`src/rtl/pulse_pkg.sv`:
```
// Shared types and defaults for the fixed-length pulse signalling.
// Used by both the pulse generator and pulse_width_decoder.
package pulse_pkg;

    typedef enum logic [1:0] {
        IDLE    = 2'd0,
        MEASURE = 2'd1,
        DRAIN   = 2'd2
    } pwd_state_t;

    localparam int PULSE_MAX_DEFAULT = 32;
    localparam int PULSE_MIN_DEFAULT = 2;

endpackage

```
`src/rtl/sync_2ff.sv`:
```
// Two-flop synchronizer for an asynchronous single-bit input.
// Ports: clk, rst (async active-high), d (async in), q (synced out).
module sync_2ff #(
    parameter logic RST_VAL = 1'b0
) (
    input  logic clk,
    input  logic rst,
    input  logic d,
    output logic q
);

    logic s1;

    always_ff @(posedge clk or posedge rst) begin
        if (rst) begin
            s1 <= RST_VAL;
            q  <= RST_VAL;
        end else begin
            s1 <= d;
            q  <= s1;
        end
    end

endmodule

```
`src/rtl/pulse_width_decoder.sv`:
```
// Measures high-pulse widths on an async line in clk cycles and reports them.
// Ports: clk, rst, pulse_in; width_out/width_valid, too_short, too_long, busy.
module pulse_width_decoder
    import pulse_pkg::*;
#(
    parameter  int MAX_CYCLES = PULSE_MAX_DEFAULT,
    parameter  int MIN_CYCLES = PULSE_MIN_DEFAULT,
    localparam int W_WIDTH    = $clog2(MAX_CYCLES + 1)
) (
    input  logic               clk,
    input  logic               rst,
    input  logic               pulse_in,
    output logic [W_WIDTH-1:0] width_out,
    output logic               width_valid,
    output logic               too_short,
    output logic               too_long,
    output logic               busy
);

    localparam logic [W_WIDTH-1:0] MAX_W = W_WIDTH'(MAX_CYCLES);
    localparam logic [W_WIDTH-1:0] MIN_W = W_WIDTH'(MIN_CYCLES);
    localparam logic [W_WIDTH-1:0] ONE_W = W_WIDTH'(1);

    pwd_state_t         state, state_nxt;
    logic [W_WIDTH-1:0] cnt, cnt_nxt;
    logic [W_WIDTH-1:0] width_nxt;
    logic               wv_nxt, ts_nxt, tl_nxt;
    logic               s2, s3, rise;

    // Reset value 1 so a line already high at reset release is not a rise.
    sync_2ff #(
        .RST_VAL (1'b1)
    ) u_sync (
        .clk (clk),
        .rst (rst),
        .d   (pulse_in),
        .q   (s2)
    );

    always_ff @(posedge clk or posedge rst) begin
        if (rst) s3 <= 1'b1;
        else     s3 <= s2;
    end

    assign rise = s2 & ~s3;

    always_comb begin
        state_nxt = state;
        cnt_nxt   = cnt;
        width_nxt = width_out;
        wv_nxt    = 1'b0;
        ts_nxt    = 1'b0;
        tl_nxt    = 1'b0;
        unique case (state)
            IDLE: begin
                if (rise) begin
                    state_nxt = MEASURE;
                    cnt_nxt   = ONE_W;
                end
            end
            MEASURE: begin
                if (s2) begin
                    // Saturate at MAX; one more high sample is overlong.
                    if (cnt == MAX_W) begin
                        state_nxt = DRAIN;
                        tl_nxt    = 1'b1;
                    end else begin
                        cnt_nxt = cnt + ONE_W;
                    end
                end else begin
                    state_nxt = IDLE;
                    if (cnt < MIN_W) begin
                        ts_nxt = 1'b1;
                    end else begin
                        width_nxt = cnt;
                        wv_nxt    = 1'b1;
                    end
                end
            end
            DRAIN: begin
                if (!s2) state_nxt = IDLE;
            end
            default: state_nxt = IDLE;
        endcase
    end

    always_ff @(posedge clk or posedge rst) begin
        if (rst) begin
            state       <= IDLE;
            cnt         <= '0;
            width_out   <= '0;
            width_valid <= 1'b0;
            too_short   <= 1'b0;
            too_long    <= 1'b0;
            busy        <= 1'b0;
        end else begin
            state       <= state_nxt;
            cnt         <= cnt_nxt;
            width_out   <= width_nxt;
            width_valid <= wv_nxt;
            too_short   <= ts_nxt;
            too_long    <= tl_nxt;
            busy        <= (state_nxt != IDLE);
        end
    end

endmodule
```
`config.mk`:
```
export PLATFORM = asap7
export DESIGN_NAME = pulse_width_decoder
export DESIGN_NICKNAME = d
export VERILOG_FILES = /design/src/rtl/pulse_pkg.sv /design/src/rtl/sync_2ff.sv /design/src/rtl/pulse_width_decoder.sv
export SDC_FILE = /design/constraint.sdc
export NUM_CORES = 1
export LEC_CHECK = 0
export BUFFER_PORTS_ARGS = -buffer_cell BUFx2_ASAP7_75t_R
export CAP_MARGIN = 10
export CORE_UTILIZATION = 50
export CORNER = BC
export DETAILED_ROUTE_END_ITERATION = 10
export GPL_TIMING_DRIVEN = 0
export PLACE_DENSITY_LB_ADDON = 0.05
export SYNTH_ARGS = -nofsm -noshare
export SYNTH_HDL_FRONTEND = slang
export SYNTH_SLANG_ARGS = --single-unit
```
`constraint.sdc`:
```
# times in ps, capacitances in fF
create_clock -name clk -period 310 [get_ports clk]
set_input_delay 77.5 -clock clk [delete_from_list [all_inputs] [get_ports clk]]
set_output_delay 77.5 -clock clk [all_outputs]
set_load 0.5 [all_outputs]
```
==> out/metrics.yaml, run 1 <==
hpwl_microns: 152
cts_hold_buf: 0
timing.setup.tns_ps: 0
setup.worst_path.start_class: "flop"
htree_levels: 1
required_ps: 331
crit_type: "reg -> reg"
maxUsedRoutingLayer: "M5"
clkLatencyLatePin_ps: 34
clk_pin_slew_worst_paths_ps: 25
vdd_drop_max_uv: 4720
cts_resized: 0
yosysSeqAreaShare_pct: 57.4
drive_gt1_share_pct: 29.8
layout_common_cells: "INVx1 (21), DFFASRHQNx1 (21), TIEHIx1 (21)"
relSlewSlack_pct: 59.2
pwr-share-comb_pct: 31.0
skew_ps: 3.28
coreArea_sq_um: 26.9
p_seq_share_pct: 49.0
avgViaCountPerCell: 5.35
critPathArrivalTime_ps: 231
design.die.area_sq_um: 52.8
cts-root-buf: "BUFx2"
wl_per_cell_microns: 1.28
vias: 866
ys_async_sr_fraction_pct: 100
die_y_microns: 7.27
p_clk_share_pct: 20.0
wirelength_microns: 207
grt_pass1_wl_microns: 347
synth_seq_cells: 21
yosysWarnings: 1
fin_crit_sh_pct: 67.5
fin_util_pct: 63.4
fmax_ghz: 4.78
grt_pass1_vias: 788
hp-class: "reg -> reg"
route.detailed.drc: 0
area_growth_pct: 22.7
clock_path_buffers: 2
fill_cells: 144
wl_m4_microns: 18
initialDrtViolationCount: 8
dr_wl_m3_microns: 104
overflow: 0
intPower_uw: 155
wl_m2_microns: 76
path_max_fanout: 7
postRouteAntennaNets: 0
synth_top_flop_cell: "DFFASRHQNx1"
finalHoldViolCount: 0
switching_share_pct: 33.1
cts_tree: "built"
status: "finished, final reports clean"
netlist_area_sq_um: 13.9
timing.final.ws_setup_ps: 101
start_util_pct: 51.7
post-route-min-period_ps: 209
dp_slack_ps: 108
regArea_sq_um: 7.96
p_sw_uw: 76.6
grt_max_degree: 22
total_power_uw: 232
p_per_area_nw_per_um2: 13600
grtUsageTotal_pct: 5.33
drv_cap: 0
die_w_microns: 7.27
port_buffers: 12
fin_nets: 128
tightest_slew_ps: 130
num_io_pins: 13
drv_slew: 0
final-setup-viol-count: 0
place.gp.congestion: 0.482
synthCells: 88
cts_buffers: 3
cts.sinks: 21
antennaDiodeCount: 0
end_kind: "flop"
post-cts-setup-buffers: 0
yosys.cell_types.count: 26
avgSynthCellArea_sq_um: 0.158
multi_input_area_sq_um: 4.74
drtPass1Iterations: 2
p_leak_uw: 0.00713
rsz0062_at_grt: "false"
row_count: 19
[cells in the mapped netlist, types with 2 or more instances]
cell	n	share of area [%]
NAND2x1	5	3.2
DFFASRHQNx1	21	57
OR5x1	2	1.7
AO32x1	2	1.7
OA21x2	6	4.4
OR3x1	2	1.3
INVx1	21	6.6
AND4x2	2	1.7
OR2x4	2	1.7
AO21x1	4	2.5
AND2x2	3	1.9
OR4x1	3	2.2
OAI22x1	2	2.1
[critical path, cell delays in order, from the launching register on]
cell and delay, ps:
DFFASRHQNx1 60, AND4x2 36, AND5x2 39, OR5x1 25
XNOR2x1 16, OA21x2 17
[power by group through the flow]
stage	clock network [uW]	logic (uW)	registers, uW
6_report	46.3	71.9	113
5_1_grt	50.2	76.3	115
4_1_cts	47.6	72.9	114
3_5_place_dp	0	72.4	116
3_3_place_gp	0	71.7	116
2_1_floorplan	0	54.6	114
[cell families after synthesis]
group | synth area share (%)
other | 0.315
AOI/OAI and AO/OA | 14.8
DFF | 57.4
and+or+nand+nor | 18.1
buffers and inverters | 8.19
xor gates and xnor gates | 1.26
[through the flow]
step           instances  instance area (sq um)  hold WS [ps]
2_1_floorplan        108                   14.8          30.8
3_3_place_gp         158                   16.7          31.3
3_5_place_dp         158                   16.7          31.5
4_1_cts              162                   17.0          31.7
5_1_grt              162                   17.0          32.0
6_report             162                   17.0          31.6
[flip-flops by register name (all words and copies together) (netlist names)]
register     count
state            2
s3               1
too_short        1
width_out        6
cnt              6
too_long         1
width_valid      1
u_sync.s1        1
busy             1
u_sync.q         1
[metal layers]
metal / global-route usage [%] / vias up
M1: - / 336
M2: 10.7 / 480
M3: 11.0 / 39
M4: 2.36 / 11
M5: 2.16 / 0
M6: 0 / 0
M7: 0 / -
[worst paths after layout]
kind                             to  slack, ps  cells after the start  startpoint
max reg2reg                  cnt[5]        101                      5      cnt[2]
max                          cnt[5]        101                      5      cnt[2]
min reg2reg                u_sync.q         32                      1   u_sync.s1
min in group asynchronous    cnt[4]         71                      2         rst
max in group asynchronous        s3        189                      2         rst
min                        u_sync.q         32                      1   u_sync.s1
[cell type report]
type	count	area share, %
plain buffers	2	0.942
clock buffers	4	1.71
inverters	22	5.74
multi-input cells	42	27.8
flip-flops and latches	21	46.7
well taps	38	6.51
tie cells	21	5.39
repair buffers	12	5.14
Power figures use the tool's default switching activity.
==> inputs of run 2 (changes only) <==
--- a/config.mk
+++ b/config.mk
@@ -5,6 +5,7 @@
 export SDC_FILE = /design/constraint.sdc
 export NUM_CORES = 1
 export LEC_CHECK = 0
+export ABC_AREA = 1
 export BUFFER_PORTS_ARGS = -buffer_cell BUFx2_ASAP7_75t_R
 export CAP_MARGIN = 10
 export CORE_UTILIZATION = 50
==> constraint.sdc (replaced) <==
# times in ps, capacitances in fF
create_clock -name clk -period 180 [get_ports clk]
set_input_delay 45 -clock clk [delete_from_list [all_inputs] [get_ports clk]]
set_output_delay 45 -clock clk [all_outputs]
set_load 0.5 [all_outputs]
==> out/metrics.yaml, run 2 <==
antennaDiodeCount: 0
grtUsageTotal_pct: 5.28
slowest_delay_ps: 64
cts-root-buf: "BUFx2"
reg_top3: "cnt: 6 flops, width_out: 6 flops, state: 2 flops"
crit_type: "reg -> reg"
p_leak_uw: 0.0103
drive_gt1_share_pct: 31.6
hpwl_microns: 176
initialDrtViolationCount: 9
synth_commonest_cells: "DFFASRHQNx1 (21), INVx1 (20), OAI21x1 (15), NAND2x1 (12), NAND2x2 (8)"
grt_max_degree: 22
clkLatencyLatePin_ps: 35
area_growth_pct: 24.1
rsz0062_at_grt: "false"
start_util_pct: 51.6
cts_tree: "built"
final-setup-viol-count: 0
yosysSeqAreaShare_pct: 47.6
port_buffers: 12
clock_path_buffers: 2
end_kind: "flop"
yosys.cell_types.count: 23
fin_nets: 156
grt_pass1_wl_microns: 408
row_count: 21
required_ps: 202
die_y_microns: 7.79
ys_async_sr_fraction_pct: 100
synth_top_flop_cell: "DFFASRHQNx1"
coreArea_sq_um: 32.5
status: "finished, final reports clean"
critPathArrivalTime_ps: 195
cts_resized: 0
netlist_area_sq_um: 16.7
ys_top_cells_by_area: "DFFASRHQNx1 (48%), OAI21x1 (10%), NAND2x2 (7.0%)"
drv_slew: 0
yosysWarnings: 1
overflow: 0
vdd_drop_max_uv: 10900
wl_per_cell_microns: 1.13
design.die.area_sq_um: 60.6
timing.setup.tns_ps: 0
cts_buffers: 3
num_io_pins: 13
cpMaxStageDelayCell: "DFFASRHQNx1"
synth_top_area_share_pct: 47.6
cp_common_cell: "NAND2x2"
layout_common_cells: "DFFASRHQNx1 (21), TIEHIx1 (21), INVx1 (20)"
route.detailed.drc: 0
wirelength_microns: 220
clk_pin_slew_worst_paths_ps: 28
yosysMostFrequentCell: "DFFASRHQNx1"
setup.worst_path.start_class: "flop"
synth_seq_cells: 21
drv_cap: 0
path_max_fanout: 10
p_per_area_nw_per_um2: 17100
total_power_uw: 355
vias: 943
skew_ps: 3.38
die_w_microns: 7.79
cts.sinks: 21
postRouteAntennaNets: 0
finalHoldViolCount: 0
cp_cell_sequence: "NAND2x2 > NOR2x1 > AND3x2 > NOR2x2 > BUFx12f > NAND2x2 > OAI21x1"
yosys.area.top_type: "DFFASRHQNx1"
avgSynthCellArea_sq_um: 0.154
tightest_slew_ps: 133
avgViaCountPerCell: 4.86
fmax_ghz: 5.79
fin_crit_sh_pct: 95.9
hp-class: "in -> reg"
grt_pass1_vias: 996
synthCells: 109
drtPass1Iterations: 2
place.gp.congestion: 0.471
htree_levels: 1
post-route-min-period_ps: 173
relSlewSlack_pct: 58.3
==> run 2: cell types whose count changed in the layout (fill, tap and decap cells not counted), moves of 3 or more <==
cell	delta
AO21x1	-4
NOR2x1	+5
XOR2x2	+3
NAND2x1	+7
OAI21x1	+14
NAND2x2	+8
OA21x2	-6
NOR2x2	+3
AND2x2	-3
BUFx3	+7
==> run 2: power breakdown <==
group | internal (uW) | switching (uW)
Combinational | 37.2 | 53.5
Sequential | 135 | 13.6
Clock | 60.3 | 54.9
Total | 233 | 122
==> run 2: final cells by class <==
| type | count | area [sq um] |
|---|---|---|
| Inverter | 25 | 1.24 |
| Multi-Input combinational cell | 59 | 7.00 |
| Fill cell | 181 | 11.7 |
| Clock buffer | 4 | 0.452 |
| Sequential cell | 21 | 7.96 |
| Buffer | 3 | 0.496 |
| Tap cell | 42 | 1.22 |
| Tie cell | 21 | 0.919 |
| Timing Repair Buffer | 19 | 1.49 |
==> run 2: through the flow <==
step	setup slack (ps)	hold slack, ps	util (%)	instance area (sq um)	cells
global route	0.854	2.55	64.0	20.8	194
CTS	2.71	5.22	62.7	20.3	189
global placement	3.69	31.1	60.7	19.7	183
floorplan	11.9	30.8	-	17.6	129
finish	7.33	5.31	64.0	20.8	194
detailed placement	1.93	31.8	60.7	19.7	183
==> run 2: final timing paths <==
check	slack, ps	start	cells after the start	to
max	7	cnt[2]	7	width_out[0]
min	5	pulse_in	1	u_sync.s1
max reg2reg	7	cnt[2]	7	width_out[0]
min reg2reg	33	u_sync.s1	1	u_sync.q
max in group asynchronous	91	rst	2	u_sync.s1
min in group asynchronous	38	rst	2	too_short
==> run 2: kinds of logic after synthesis <==
group                     share of synthesized area (%)
and+or+nand+nor                                    26.2
buffers and inverters                              10.4
AOI/OAI and AO/OA                                  12.7
DFF                                                47.6
other                                             0.261
xor gates and xnor gates                           2.87
==> run 2: critical path: cells and delay by family (launching register included) <==
| family | cells | cell delay [ps] |
|---|---|---|
| DFF | 1 | 64 |
| buffers and inverters | 1 | 19 |
| AOI/OAI and AO/OA | 1 | 6 |
| and+or+nand+nor | 5 | 67 |
==> run 2: per-layer routing <==
metal  track usage, %  part of all wire, %  wire (microns)
M7                  0                    0               0
M6                  0                    0               0
M5               1.74                  3.2               7
M4               1.89                  6.4              14
M3               11.9                   54             118
M2               10.3                   36              80
==> run 2: timing repair <==
action                                 in CTS  in global routing
setup endpoints to repair                   1                  1
endpoints found under the hold margin       0                  0
setup buffers                               2                  5
hold buffers                                0                  0
==> inputs of run 3 (changes only) <==
--- a/config.mk
+++ b/config.mk
@@ -8,6 +8,8 @@
 export ABC_AREA = 1
 export BUFFER_PORTS_ARGS = -buffer_cell BUFx2_ASAP7_75t_R
 export CAP_MARGIN = 10
+export CORE_ASPECT_RATIO = 1.75
+export CORE_MARGIN = 1
 export CORE_UTILIZATION = 50
 export CORNER = BC
 export DETAILED_ROUTE_END_ITERATION = 10
==> out/metrics.yaml, run 3 (synthesized netlist as in run 2, its figures left out) <==
initialDrtViolationCount: 12
clock_path_buffers: 2
clk_pin_slew_worst_paths_ps: 28
total_power_uw: 353
rsz0062_at_grt: "false"
cts.sinks: 21
wirelength_microns: 227
cts_resized: 0
cts-root-buf: "BUFx2"
place.gp.congestion: 0.507
vdd_drop_max_uv: 4120
post-route-min-period_ps: 174
drtPass1Iterations: 2
final-setup-viol-count: 0
tightest_slew_ps: 133
wl_per_cell_microns: 1.10
drv_slew: 0
coreArea_sq_um: 32.7
regArea_sq_um: 7.96
cts_hold_buf: 0
required_ps: 201
die_w_microns: 6.37
reg_top3: "cnt: 6 flops, width_out: 6 flops, state: 2 flops"
rrSetupSlack_ps: 6
drive_gt1_share_pct: 31.1
relSlewSlack_pct: 58.4
grt_max_degree: 22
p_per_area_nw_per_um2: 16800
hpwl_microns: 188
multi_input_area_sq_um: 7.00
area_growth_pct: 26.0
setup.worst_path.start_class: "flop"
antennaDiodeCount: 0
timing.setup.tns_ps: 0
end_kind: "flop"
clkLatencyLatePin_ps: 36
drv_cap: 0
postRouteAntennaNets: 0
status: "finished, final reports clean"
critPathArrivalTime_ps: 196
num_io_pins: 13
layout_common_cells: "DFFASRHQNx1 (21), TIEHIx1 (21), INVx1 (20)"
fin_crit_sh_pct: 96.9
skew_ps: 4.28
grt_pass1_wl_microns: 400
path_max_fanout: 8
crit_type: "reg -> reg"
hp-class: "in -> reg"
cts_buffers: 3
hold-path-cell-count: 1
avgViaCountPerCell: 4.66
fin_nets: 155
row_count: 28
post-cts-setup-buffers: 4
design.die.area_sq_um: 61.5
overflow: 0
start_util_pct: 51.3
p_leak_uw: 0.0101
route.detailed.drc: 0
grtUsageTotal_pct: 5.14
fill_cells: 188
port_buffers: 12
finalHoldViolCount: 0
r2r_cells: 7
vias: 964
die_y_microns: 9.65
cts_tree: "built"
htree_levels: 1
grt_pass1_vias: 980
fmax_ghz: 5.73
[run 3: cell count changes in the layout (fill, tap and decap cells not counted)]
cell   previous run  this run
BUFx3             8         7
[run 3: where the power goes]
part / total (uW) / switching (uW) / internal [uW] / leakage (uW)
clock network: 114 / 53.7 / 60.2 / 0.000359
logic: 90.3 / 53.1 / 37.2 / 0.00748
registers: 149 / 14.2 / 135 / 0.00223
total: 353 / 121 / 233 / 0.0101
[run 3: routing by layer]
metal  vias up  global-route usage [%]  wire, microns
M7           -                       0              0
M6           0                       0              0
M3          36                    12.9            140
M5           0                    2.45              8
M4          12                   0.809              9
M1         388                       -              -
M2         528                    8.39             69
[run 3: cell type report]
type                    instances  area share, %
clock buffers                   4           2.14
repair buffers                 18           6.63
multi-input cells              59           33.2
plain buffers                   3           2.35
inverters                      25           5.87
well taps                      56           7.74
flip-flops and latches         21           37.7
tie cells                      21           4.35
[run 3: worst max-delay path, cell delays in order, from the launching register on]
cell         delay, ps
DFFASRHQNx1         57
INVx4               12
NOR2x2              12
AND3x4              23
AOI21x1             11
BUFx6f              18
OAI21x1             14
NAND2x2              9
[run 3: final timing paths]
path	from	endpoint
setup / recovery	state[1]	cnt[0]
hold / removal	pulse_in	u_sync.s1
setup reg to reg	state[1]	cnt[0]
hold reg to reg	u_sync.s1	u_sync.q
max in group asynchronous	rst	s3
min in group asynchronous	rst	state[0]
[run 3: stage by stage]
stage | utilization (%) | hold WS [ps] | setup slack, ps | cells | area [sq um]
floorplan | - | 30.8 | 11.9 | 129 | 17.6
global placement | 61.6 | 31.0 | 3.69 | 197 | 20.1
detailed placement | 61.6 | 31.6 | 3.23 | 197 | 20.1
CTS | 64.1 | 5.04 | 4.88 | 205 | 20.9
global route | 64.6 | 4.18 | 1.26 | 207 | 21.1
finish | 64.6 | 5.12 | 5.52 | 207 | 21.1
